[src/rtl/householder_sequencer.sv]
// householder_sequencer
//   Controller for the 2x2 Householder transforming-matrix datapath
//   (H = I - 2*w*w^T, Q8.8 results). It takes one vector (w1, w2) per
//   transfer, holds it on the datapath inputs, and enables the datapath for
//   exactly LAT clock edges. It then captures the four H entries and offers
//   them downstream.
//
// Parameters
//   LAT                    datapath pipeline depth in enabled edges (1..15)
// Ports
//   I_sys_clk              system clock, rising edge
//   I_sys_rstn             asynchronous active-low reset
//   I_abort                synchronous abort, forces IDLE
//   I_start_valid          upstream offers a vector
//   O_start_ready          vector can be accepted (IDLE and no abort)
//   I_w1, I_w2             vector components, sampled on accept
//   O_w_1_1_final,
//   O_w_2_1_final          registered vector driven to the datapath
//   O_enable_transforming  datapath clock-enable
//   I_H1_h11..I_H1_h22     datapath outputs
//   O_h11..O_h22           captured result (Q8.8)
//   O_done_valid           result valid
//   I_done_ready           downstream takes the result
//   O_busy                 state is not IDLE
//   O_count                completed transfers, wraps at 16 bits
module householder_sequencer #(
  parameter int unsigned LAT = 2
) (
  input  logic        I_sys_clk,
  input  logic        I_sys_rstn,
  input  logic        I_abort,
  input  logic        I_start_valid,
  output logic        O_start_ready,
  input  logic [31:0] I_w1,
  input  logic [31:0] I_w2,
  output logic [31:0] O_w_1_1_final,
  output logic [31:0] O_w_2_1_final,
  output logic        O_enable_transforming,
  input  logic [15:0] I_H1_h11,
  input  logic [15:0] I_H1_h12,
  input  logic [15:0] I_H1_h21,
  input  logic [15:0] I_H1_h22,
  output logic [15:0] O_h11,
  output logic [15:0] O_h12,
  output logic [15:0] O_h21,
  output logic [15:0] O_h22,
  output logic        O_done_valid,
  input  logic        I_done_ready,
  output logic        O_busy,
  output logic [15:0] O_count
);

  typedef enum logic [1:0] {
    IDLE    = 2'd0,
    RUN     = 2'd1,
    CAPTURE = 2'd2,
    DONE    = 2'd3
  } state_t;

  // RUN ends on the edge where the counter shows LAT-1, giving LAT RUN cycles.
  localparam logic [3:0] LastCnt = 4'(LAT - 1);

  state_t      state_q;
  logic [3:0]  cnt_q;
  logic        en_q;
  logic        dv_q;
  logic [31:0] w1_q;
  logic [31:0] w2_q;
  logic [15:0] h11_q;
  logic [15:0] h12_q;
  logic [15:0] h21_q;
  logic [15:0] h22_q;
  logic [15:0] count_q;
  logic        accept;

  assign O_start_ready = (state_q == IDLE) && !I_abort;
  assign accept        = I_start_valid && O_start_ready;

  always_ff @(posedge I_sys_clk or negedge I_sys_rstn) begin
    if (!I_sys_rstn) begin
      state_q <= IDLE;
      cnt_q   <= '0;
      en_q    <= 1'b0;
      dv_q    <= 1'b0;
      w1_q    <= '0;
      w2_q    <= '0;
      h11_q   <= '0;
      h12_q   <= '0;
      h21_q   <= '0;
      h22_q   <= '0;
      count_q <= '0;
    end else if (I_abort) begin
      // Vector and result registers are deliberately left untouched.
      state_q <= IDLE;
      cnt_q   <= '0;
      en_q    <= 1'b0;
      dv_q    <= 1'b0;
    end else begin
      case (state_q)
        IDLE: begin
          if (accept) begin
            w1_q    <= I_w1;
            w2_q    <= I_w2;
            cnt_q   <= '0;
            en_q    <= 1'b1;
            state_q <= RUN;
          end
        end
        RUN: begin
          cnt_q <= cnt_q + 4'd1;
          if (cnt_q == LastCnt) begin
            // Drop the enable together with leaving RUN so the datapath
            // stays frozen while its outputs are captured.
            en_q    <= 1'b0;
            state_q <= CAPTURE;
          end
        end
        CAPTURE: begin
          h11_q   <= I_H1_h11;
          h12_q   <= I_H1_h12;
          h21_q   <= I_H1_h21;
          h22_q   <= I_H1_h22;
          dv_q    <= 1'b1;
          state_q <= DONE;
        end
        DONE: begin
          if (I_done_ready) begin
            dv_q    <= 1'b0;
            count_q <= count_q + 16'd1;
            state_q <= IDLE;
          end
        end
        default: begin
          state_q <= IDLE;
          en_q    <= 1'b0;
          dv_q    <= 1'b0;
        end
      endcase
    end
  end

  assign O_busy                = (state_q != IDLE);
  assign O_enable_transforming = en_q;
  assign O_done_valid          = dv_q;
  assign O_w_1_1_final         = w1_q;
  assign O_w_2_1_final         = w2_q;
  assign O_h11                 = h11_q;
  assign O_h12                 = h12_q;
  assign O_h21                 = h21_q;
  assign O_h22                 = h22_q;
  assign O_count               = count_q;

endmodule

[config.mk]
export PLATFORM = ihp-sg13g2
export DESIGN_NAME = householder_sequencer
export DESIGN_NICKNAME = d
export VERILOG_FILES = /design/src/rtl/householder_sequencer.sv
export SDC_FILE = /design/constraint.sdc
export NUM_CORES = 1
export LEC_CHECK = 0
export ABC_CLOCK_PERIOD_IN_PS = 1600
export BUFFER_PORTS_ARGS = -buffer_cell sg13g2_buf_1
export CAP_MARGIN = 20
export CORE_ASPECT_RATIO = 0.5
export CORE_MARGIN = 18
export CORE_UTILIZATION = 33
export DETAILED_ROUTE_END_ITERATION = 7
export GPL_ROUTABILITY_DRIVEN = 0
export HOLD_SLACK_MARGIN = 0.06
export PLACE_DENSITY_LB_ADDON = 0.1
export SYNTH_ARGS = -nofsm -noshare
export SYNTH_HDL_FRONTEND = slang
export SYNTH_SLANG_ARGS = --single-unit
[constraint.sdc]
create_clock -name I_sys_clk -period 1.6 [get_ports I_sys_clk]
set_input_delay 0.32 -clock I_sys_clk [delete_from_list [all_inputs] [get_ports I_sys_clk]]
set_output_delay 0.32 -clock I_sys_clk [all_outputs]
set_load 0.02 [all_outputs]
Yosys cells after proc, flatten, opt, wreduce, memory -nomap -nowiden
Cells that the tools add are included.
{"block": "word_totals", "reg_bits": 152, "in_bits": 133, "output_inout_bits": 148, "elab_cells": 50}
{"block": "op_classes", "addsub": 2, "n_eq_ne": 7, "muxes": 15, "bitwise_logic": 1, "reduce_logical": 14}
{"operator": "16-bit by 1-bit adder with 16-bit output, second input constant", "n": 1}
{"operator": "3-bit AND reduction", "n": 4}
{"operator": "3-bit inequality test, second input constant", "n": 3}
{"operator": "2-bit 2-to-1 mux", "n": 4}
{"operator": "4-bit 2-to-1 mux", "n": 2}
{"operator": "2-bit one-hot mux with 4 select lines", "n": 1}
{"operator": "4-bit one-hot mux with 2 select lines", "n": 1}
{"operator": "2-bit AND reduction", "n": 3}
{"operator": "3-bit nonzero test", "n": 2}
{"operator": "1-bit 2-to-1 mux", "n": 5}
{"operator": "4-bit by 1-bit adder with 4-bit output, second input constant", "n": 1}
{"operator": "2-bit == test, second input constant", "n": 2}
{"operator": "4-bit by 1-bit == test with 1-bit output, second input constant", "n": 1}
{"operator": "1-bit one-hot mux with 2 select lines", "n": 2}
{"operator": "2-bit by 1-bit == test with 1-bit output, second input constant", "n": 1}
{"operator": "1-bit logical AND", "n": 2}
{"operator": "2-bit zero test", "n": 1}
{"operator": "2-bit nonzero test", "n": 1}
{"operator": "1-bit zero test", "n": 1}
{"operator": "1-bit inverter", "n": 1}

Depth between registers and ports, before layout
Gate-level depths: netlist of run 1.
{"block": "depth", "depth_word": 6, "depth_mapped": 5, "ltp_nobuf": 4}

Worst setup path before layout of run 1
No wires, ideal clock.
{"block": "synth_path", "kind": "input -> register", "startpoint": "input I_abort", "endpoint": "register count_q[14], in the netlist O_count[14]", "setup_time_ns": 0.125, "arrival_time_ns": 0.989, "required_time_ns": 1.475, "path_slack_ns": 0.486, "path_stages": 5, "path_buffers": 1, "cell_sequence": "nand2b_2 nor4_2 buf_8 nand4_1 xnor2_1"}
{"block": "synth_between", "elab_chain_len": 2}
{"element": "start, declared", "line": "31", "text": "input logic I_abort,"}
{"element": "1-bit inverter (no source line)"}
{"element": "3-bit AND reduction (no source line)"}
{"element": "end signal, assigned", "line": "129", "text": "count_q <= count_q + 16'd1;"}
{"element": "end, declared", "line": "73", "text": "logic [15:0] count_q;"}
Every way passes these cells.
A chain may end at the register's enable or synchronous reset.

Worst setup path in the final report of run 1
{"block": "layout_path", "startpoint": "register state_q[0]", "endpoint": "register h22_q[13], in the netlist O_h22[13]"}
{"block": "layout_between", "elab_chain_len": 2}
{"element": "start, declared", "line": "63", "text": "state_t state_q;"}
{"element": "start signal, assigned", "line": "81", "text": "state_q <= IDLE;"}
{"element": "start signal, assigned", "line": "94", "text": "state_q <= IDLE;"}
{"element": "start signal, assigned", "line": "106", "text": "state_q <= RUN;"}
{"element": "2-bit == test", "line": "99", "text": "case (state_q)"}
{"element": "2-bit AND reduction (no source line)"}
{"element": "end signal, assigned", "line": "122", "text": "h22_q <= I_H1_h22;"}
{"element": "end, declared", "line": "72", "text": "logic [15:0] h22_q;"}
Every way passes these cells.

==> metrics.cfg, run 1 <==
[run_status]
status = finished with violations
violations = max-fanout violations

[global_routing]
grt_usage_pct = 6.662
grt_pass1_vias = 4507
grt_max_degree = 17
gr-total-overflow = 0
grt_pass1_wl_mm = 35.45
antenna_found_initial = 0

[yosys]
synth_mux_area_share_pct = 21.59
synth-seq-area-share_pct = 69.21
synth.distinct_cells = 27
synth_comb_area_leader = multiplexers
synth-xor-area-share_pct = 2.293
avgSynthCellArea_um2 = 28.77
synth-simple-area-share_pct = 3.828
synthCells = 374
synth_warnings = 1
synth_compound_area_share_pct = 1.433
ys_ff_latch = 152
synth.cell_area_um2 = 10760
syn_nets = 507

[timing]
grt_setup_unrepaired = no
setup_viol = 0
slew_headroom_pct = 88.92
tns_ns = 0
hold_violations = 0
clock_skew_ns = 0.003986
slew_viol_final = 0
fin_crit_sh_pct = 82.17
period_minus_slack_ns = 1.315
fanout_violations = 1
max_freq_ghz = 0.7606
tightest_slew_ns = 0.2778

[route]
wl_metal3_mm = 8.256
via_count = 4097
wl_mm = 24.48
ant_nets = 0
routed_via_density = 5.426
drc = 0
wl_per_cell_um = 32.43
wirelength_metal2_mm = 16.02
firstDrtPassIters = 4
drt_iter0_markers = 184
wl_metal4_um = 204

[worst_setup_path]
cp_common_cell = buf_8
worstPathCellList = inv_1 -> nand3b_1 -> buf_8 -> buf_8 -> buf_1 -> mux2_1
cpMaxStageDelayCell = nand3b_1
max_stage_delay_ns = 0.25
cp-end-kind = register
reg2reg_slack_ns = 0.29
cp.required_ns = 1.85
crit_type = reg2reg
crit_fanout = 8
start_kind = register
cp_top_family = buffers and inverters
cp.buffers_inverters = 4
cp.arrival_ns = 1.56

[clocking]
htreeDepth = 5
postCtsSetupBuffers = 0
cts_tree = built
clk_latency_ns = 0.36
path_clk_slew_ns = 0.03
cts-root-buf = buf_8
hold_buffers = 0
cts_sinks = 152
cts_resized = 0
cts_buffer_depth = 3
numCtsBuffers = 49

[finish]
layout.nets = 882
antenna-diode-count = 0
drive_above_1_share_pct = 8.609
synthToLayoutAreaGrowth_pct = 36.39

[pwr]
leakagePower_nw = 1177
switching_share_pct = 24.05
pwr-share-seq_pct = 50.5
combPwrFrac_pct = 22.5
pwr-share-clk_pct = 27.0
internal-power_mw = 12.01
p_total_mw = 15.82
power.density_nw_per_um2 = 1078
power.switching_mw = 3.806
peakVddDrop_mv = 10.36

[floorplanning]
design.core.area_um2 = 31790
start_util_pct = 33.84
io_pins = 281
taps = 0
die_y_um = 163.7
die-area_um2 = 47690
num_rows = 33
die_width_um = 291.4

[placed_design]
portBuffers = 280
dp.final_hpwl_mm = 19.76

[min_path]
hold_path_class = in2reg

[job]
maxCapViolations = 0

-- sequential cells by signal (all words and copies together), names as in the netlist, 4 cells and up --
register and flops:
cnt_q 4, O_h12 16, O_w_2_1_final 32, O_h22 16, O_count 16, O_w_1_1_final 32
O_h21 16, O_h11 16
-- logic make-up (layout without fill, tap and decap cells) --
kind of cell,Yosys count,after routing
xor gates and xnor gates,17,17
muxes,128,128
AOI/OAI and AO/OA,15,15
and+or+nand+nor,42,42
buffers and inverters,20,401
DFF,152,152
-- through the flow --
step           hold slack, ns  area [um^2]  util (%)  instances  worst slack, ns
6_report               0.1403        14670     46.16        755           0.2852
5_1_grt               0.09939        14670     46.16        755           0.1668
4_1_cts                0.1116        14670     46.16        755           0.2723
3_5_place_dp           0.2830        13130     41.29        698           0.1577
3_3_place_gp           0.2840        13110     41.24        696           0.2134
2_1_floorplan          0.2813        10760         -        374           0.4862
-- per-layer routing --
layer   part of all wire, %  vias to the layer above  GRT usage (%)
Metal1                    -                     2210              -
Metal2                   65                     1863          19.65
Metal3                   34                       24          8.430
Metal4                 0.83                        0              0
Metal5                    0                        -              0
-- synth_stat cells (all sizes together) --
master,n,area (um^2)
or3,1,12.70
dfrbpq,152,7446
or2,1,9.072
buf,16,156.0
nand4,6,65.32
mux2,128,2322
nand2,10,72.58
and4,1,16.33
xor2,3,43.55
a21oi,5,45.36
and3,1,12.70
xnor2,14,203.2
nor3,5,52.62
nand3,6,54.43
nor4,1,21.77
inv,4,21.77
nand3b,1,12.70
nand2b,4,41.73
o21ai,4,36.29
a21o,4,50.80
and2,2,18.14
a22oi,2,21.70
nor2,3,21.77
-- placed cells by master, fill, tap and decap left out, types with 2 or more instances in the layout --
cell type / count
a21o_1: 4
a21oi_1: 5
a22oi_1: 2
and2_1: 2
buf_1: 328
buf_16: 16
buf_2: 9
buf_8: 35
dfrbpq_1: 152
inv_1: 12
mux2_1: 128
nand2_1: 10
nand2b_1: 3
nand3_1: 6
nand4_1: 6
nor2_1: 3
nor3_1: 4
o21ai_1: 4
xnor2_1: 14
xor2_1: 3
-- final cells by class --
| type | instances | area, um^2 |
|---|---|---|
| clock buffers | 49 | 1504 |
| clock inverters | 8 | 43.55 |
| fillers | 1819 | 17120 |
| inverters | 4 | 21.77 |
| multi-input cells | 202 | 3135 |
| flip-flops and latches | 152 | 7446 |
| repair buffers | 340 | 2524 |
-- final timing paths --
check / startpoint / end / depth (start not counted)
max: state_q[0] / O_h22[13] / 6
min: I_H1_h12[10] / O_h12[10] / 2
max reg2reg: state_q[0] / O_h22[13] / 6
min reg2reg: O_count[3] / O_count[3] / 1
max in group asynchronous: I_sys_rstn / O_h11[4] / 3
min in group asynchronous: I_sys_rstn / O_count[8] / 2
-- power by group through the flow --
stage          Clock [mW]  Sequential (mW)  Combinational [mW]
3_3_place_gp            0             8.04                3.63
4_1_cts              4.34             8.02                3.64
6_report             4.28             7.99                3.56
2_1_floorplan           0             8.89                1.27
5_1_grt              4.53             8.16                3.83
3_5_place_dp            0             8.05                3.63
(Power assumes the default switching activity.)
==> run 2, diff against run 1 <==
- ABC_AREA: unset -> 1
- ABC_CLOCK_PERIOD_IN_PS: 1600 -> 1100
- clock period: 1.6 -> 1.1 ns (I/O delays scaled with it)
==> run 2 against run 1 <==
The flow finishes with violations (max-fanout violations, negative setup slack). Critical path depth grew 3. Synthesized cell count is 3.5% higher. Design area rose by 18%. Clock power up 46%. Global-route usage increased by 0.64 points. Maximum frequency is 4.5% higher. Sequential power grew 45%. Clock skew about the same. Power increased by 51%. Sequential cell count unchanged. Setup slack lost 0.44 ns. Die area fell by 0.43%.
==> metrics.cfg, run 2 <==
[worst_setup_path]
cp_top_family = simple AND/OR/NAND/NOR gates
crit_fanout = 3
reg2reg_slack_ns = -0.16
cp.arrival_ns = 1.50
crit_path_end = O_count[13]
cp.buffers_inverters = 1
crit_start = O_count[1]
r2r-end = O_count[13]
cpMaxStageDelayCell = dfrbpq_2
start_kind = register
cp-end-kind = register
worstPathCellList = nand2_2 -> nor3_2 -> nand3_1 -> nor3_2 -> nand4_1 -> nor3_2 -> buf_2 -> a21oi_2 -> nor2b_1
max_stage_delay_ns = 0.19
r2r_cells = 9
cp_common_cell = nor3_2
path_depth = 9
cp.required_ns = 1.34
crit_type = reg2reg
r2r_start = O_count[1]

[route]
wl_mm = 27.10
via_count = 4807
wl_per_cell_um = 29.45
ant_nets = 0
routed_via_density = 5.225
drt_iter0_markers = 190
drc = 0
firstDrtPassIters = 5

[pwr]
peakVddDrop_mv = 13.98
leakagePower_nw = 1076
internal-power_mw = 18.11
power.density_nw_per_um2 = 1388
pwr-share-clk_pct = 26.0
p_total_mw = 23.96
pwr-share-seq_pct = 48.4
combPwrFrac_pct = 25.6
switching_share_pct = 24.41
power.switching_mw = 5.849

[global_routing]
antenna_found_initial = 0
grt_pass1_vias = 5149
gr-total-overflow = 0
grt_max_degree = 17
grt_usage_pct = 7.304
grt_pass1_wl_mm = 38.87

[floorplanning]
die_y_um = 163.3
die_width_um = 290.7
num_rows = 33
io_pins = 281
die-area_um2 = 47480
start_util_pct = 33.73
design.core.area_um2 = 31730
taps = 0

[finish]
drive_above_1_share_pct = 13.59
final_cell_mix = 315 x buf_1, 148 x dfrbpq_1, 128 x mux2_1, 127 x dlygate4sd3_1, 42 x buf_8
layout.nets = 1047
final_common_cell = buf_1
synthToLayoutAreaGrowth_pct = 61.26
antenna-diode-count = 0
final_cells = 920

[run_status]
status = finished with violations
violations = max-fanout violations, negative setup slack

[timing]
grt_setup_unrepaired = yes
slew_headroom_pct = 90.97
postLayoutSetupSlackWorst_ns = -0.1577
clock_skew_ns = 0.004105
setup_viol = 6
fanout_violations = 1
tightest_slew_ns = 0.2263
fin_crit_sh_pct = 114.3
period_minus_slack_ns = 1.258
slew_viol_final = 0
hold_violations = 0
max_freq_ghz = 0.7951

[placed_design]
dp.final_hpwl_mm = 19.95
dp.cells = 729
portBuffers = 280
post-place-ws_ns = -0.2454

[min_path]
hold_path_class = in2reg

[clocking]
path_clk_slew_ns = 0.03
cts_sinks = 152
numCtsBuffers = 49
cts-root-buf = buf_8
cts_buffer_depth = 3
htreeDepth = 5
clk_latency_ns = 0.36
cts_tree = built

[yosys]
synth-main-ff-cell = dfrbpq_1
synth_mux_area_share_pct = 21.70
synth-simple-area-share_pct = 3.899
synth.area.top_cells = dfrbpq_1 70%, mux2_1 22%, inv_1 0.97%
synth-xor-area-share_pct = 1.221
avgSynthCellArea_um2 = 27.66
synth_compound_area_share_pct = 1.271
syn_nets = 520
synthCells = 387
synth.distinct_cells = 22
synth_comb_area_leader = multiplexers
ys_ff_latch = 152
synth-seq-area-share_pct = 69.57
synth.cell_area_um2 = 10700
yosysTopAreaCell = dfrbpq_1
synth.top_cells.by_count = 152 x dfrbpq_1, 128 x mux2_1, 19 x inv_1
synth.top_cell.area_share_pct = 69.57
yosysMostFrequentCell = dfrbpq_1
synth_warnings = 1

[job]
maxCapViolations = 0

run 2: cell types whose count changed after synthesis, moves of 5 or more:
cell     delta
buf_2      -13
inv_1      +15
xnor2_1     -8
nor2b_1     +5
buf_1      +12
nor2_1      +8
run 2: cell type report:
class	count	area, um^2
fillers	1614	14470
flip-flops and latches	152	7454
repair buffers	492	5082
multi-input cells	199	3057
clock buffers	49	1504
inverters	20	119.8
clock inverters	8	43.55
run 2: what timing repair did:
action / CTS / global route
endpoints found under the setup margin: 55 / 48
gates resized for setup: 17 / 16
setup buffers: 5 / 2
pin swaps: 1 / 3
hold buffers: 126 / 1
endpoints found under the hold margin: 126 / 1
run 2: logic make-up after synthesis:
group                  after synthesis
multiplexers                       128
flip-flops                         152
AND/OR/NAND/NOR                     47
AO/OA/AOI/OAI                       15
XOR/XNOR                             9
buffers and inverters               36
run 2: worst min path at each step:
stage / slack (ns) / depth (start not counted) / to / startpoint
after detailed placement: 0.27 / 1 / O_count[15] / O_count[15]
after CTS: 0.06 / 2 / O_h11[6] / I_H1_h11[6]
after global routing: 0.07 / 2 / O_h11[6] / I_H1_h11[6]
after floorplan: 0.28 / 2 / cnt_q[2] / cnt_q[2]
final: 0.1 / 2 / O_h11[6] / I_H1_h11[6]
after global placement: 0.27 / 1 / O_count[15] / O_count[15]
run 2: stage by stage:
| step | hold WS, ns | area (um^2) | TNS [ns] | util [%] |
|---|---|---|---|---|
| floorplan | 0.2838 | 10730 | -14.83 | - |
| global placement | 0.2714 | 13420 | -6.552 | 42.30 |
| detailed placement | 0.2744 | 13420 | -8.087 | 42.30 |
| CTS | 0.06158 | 17170 | -0.8404 | 54.09 |
| global route | 0.06706 | 17260 | -1.743 | 54.39 |
| finish | 0.09538 | 17260 | -0.8065 | 54.39 |
run 2: per-layer routing:
| layer | wire length, um | up-vias | track usage, % | share of wire [%] |
|---|---|---|---|---|
| Metal4 | 269 | 0 | 0.06549 | 0.99 |
| Metal2 | 17440 | 2237 | 20.98 | 64 |
| Metal3 | 9390 | 46 | 9.620 | 35 |
| Metal5 | 0 | - | 0 | 0 |
| Metal1 | - | 2524 | - | - |
run 2: power groups by stage:
stage,Combinational (mW),Clock (mW),Sequential [mW]
floorplan,1.86,0,13.0
global placement,5.63,0,11.6
detailed placement,5.61,0,11.7
CTS,6.10,6.32,11.6
global route,6.55,6.60,11.8
finish,6.12,6.23,11.6
==> run 3, diff against run 2 <==
- CORE_UTILIZATION: 33 -> 43
==> run 3 against run 2 <==
The run still ends with max-fanout violations, negative setup slack unresolved. Sequential cell count unchanged. Clock power about the same. Design area increased by 1.1%. Routed wire length about the same. Critical path depth decreased by 1. Clock skew increased by 0.0013 ns. Count of clock-buffer cells in the layout increased by 1. Via count increased by 0.71%. Hold slack got worse by 0.022 ns. First-iteration DRC count increased by 4.2%. Global-route usage increased by 1.9 points. Cell count increased by 0.98%. Highest routed layer unchanged.
==> metrics.cfg, run 3 (synthesis results as in run 2) <==
[timing]
tightest_slew_ns = 0.2539
max_freq_ghz = 0.8279
slew_headroom_pct = 89.87
grt_setup_unrepaired = yes
hold_violations = 0
fanout_violations = 1
period_minus_slack_ns = 1.208
fin_crit_sh_pct = 109.8
setup_viol = 9
holdWs_ns = 0.07383
clock_skew_ns = 0.005357
tns_ns = -0.6032
postLayoutSetupSlackWorst_ns = -0.1079
slew_viol_final = 0

[finish]
n_fill_cell = 988
layout.nets = 1055
regArea_um2 = 7454
antenna-diode-count = 0
final_common_cell = buf_1
drive_above_1_share_pct = 13.89
synthToLayoutAreaGrowth_pct = 63.04
multiInputGateArea_um2 = 3068
final_cells = 929
final_cell_mix = 326 x buf_1, 148 x dfrbpq_1, 128 x mux2_1, 125 x dlygate4sd3_1, 45 x buf_8
post-route-util_pct = 71.48

[route]
wl_metal3_mm = 10.29
wl_per_cell_um = 29.16
wirelength_metal2_mm = 16.53
wl_metal4_um = 270
routed_via_density = 5.211
drc = 0
via_count = 4841
ant_nets = 0
drt_iter0_markers = 198
firstDrtPassIters = 6
wl_mm = 27.09

[clocking]
htreeDepth = 5
cts_buffer_depth = 3
clk_latency_ns = 0.36
numCtsBuffers = 49
cts_tree = built
cts-root-buf = buf_8
path_clk_slew_ns = 0.03
cts_sinks = 152

[worst_setup_path]
crit_start = state_q[1]
cp.arrival_ns = 1.45
cp.required_ns = 1.34
start_kind = register
crit_type = reg2reg
r2r_start = state_q[1]
crit_fanout = 3
cp-end-kind = register

[global_routing]
antenna_found_initial = 0
gr-total-overflow = 0
grt_usage_pct = 9.171
grt_pass1_vias = 5204
grt_pass1_wl_mm = 39.79
grt_max_degree = 17

[min_path]
hp-start = I_w1[4]
hold_path_class = in2reg

[floorplanning]
start_util_pct = 43.84
die_width_um = 259.1
num_rows = 29
taps = 0
io_pins = 281
die_y_um = 147.6
design.core.area_um2 = 24410
die-area_um2 = 38240

[run_status]
violations = max-fanout violations, negative setup slack
status = finished with violations

[job]
maxCapViolations = 0

[placed_design]
dp.cells = 730
dp.final_hpwl_mm = 19.07
portBuffers = 280

[pwr]
p_total_mw = 24.08
power.density_nw_per_um2 = 1380
leakagePower_nw = 622.2
peakVddDrop_mv = 18.00

==> run 3: cell types whose count changed in the layout (fill, tap and decap cells not counted), moves of 2 or more <==
cell	change
buf_8	+3
buf_1	+11
buf_16	+3
dlygate4sd3_1	-2
buf_2	-2
buf_4	-4
==> run 3: layout make-up <==
class	count	share of cell area, %
Clock buffer	50	8.661
Clock inverter	8	0.2495
Inverter	20	0.6966
Multi-Input combinational cell	199	17.58
Sequential cell	152	42.71
Timing Repair Buffer	500	30.10
==> run 3: repair_timing <==
action / 4_1_cts / 5_1_grt
pin swaps: 1 / 4
setup buffers: 6 / 14
resized for setup: 14 / 40
setup endpoints to repair: 56 / 88
hold buffers: 125 / 0
endpoints found under the hold margin: 125 / 0
==> run 3: worst max-delay path, stage by stage (launching register included) <==
cell and delay, ns:
dfrbpq_2 0.18, inv_2 0.03, nor2_2 0.06, nand3_1 0.15, nor3_2 0.14, nand4_1 0.15
nor3_2 0.14, nand3_1 0.13, xnor2_1 0.11
==> run 3: stage by stage <==
stage,setup WS [ns],cell area (um^2)
finish,-0.1079,17450
global route,-0.2222,17450
CTS,-0.1008,17140
detailed placement,-0.3647,13440
global placement,-0.1881,13410
floorplan,-0.3103,10730
==> run 3: path summary, 6_finish.rpt <==
path	end	slack [ns]	cells after the start
worst min-delay path	O_w_1_1_final[4]	0.07	2
worst min register to register	O_count[15]	0.29	1
min in group asynchronous	O_count[3]	0.22	3
worst max-delay path	O_count[15]	-0.11	8
worst max register to register	O_count[15]	-0.11	8
max in group asynchronous	O_count[2]	0.49	5
==> run 3: where the power goes <==
group	total, mW	internal (mW)	switching (mW)
clock	6.23	4.34	1.89
combinational	6.18	2.98	3.20
sequential	11.7	10.9	0.808
==> run 3: per-layer routing <==
layer / track usage, % / up-vias / part of all wire [%]
Metal1: - / 2551 / -
Metal3: 12.84 / 49 / 38
Metal5: 0 / - / 0
Metal4: 0.09146 / 0 / 1.0
Metal2: 25.11 / 2241 / 61
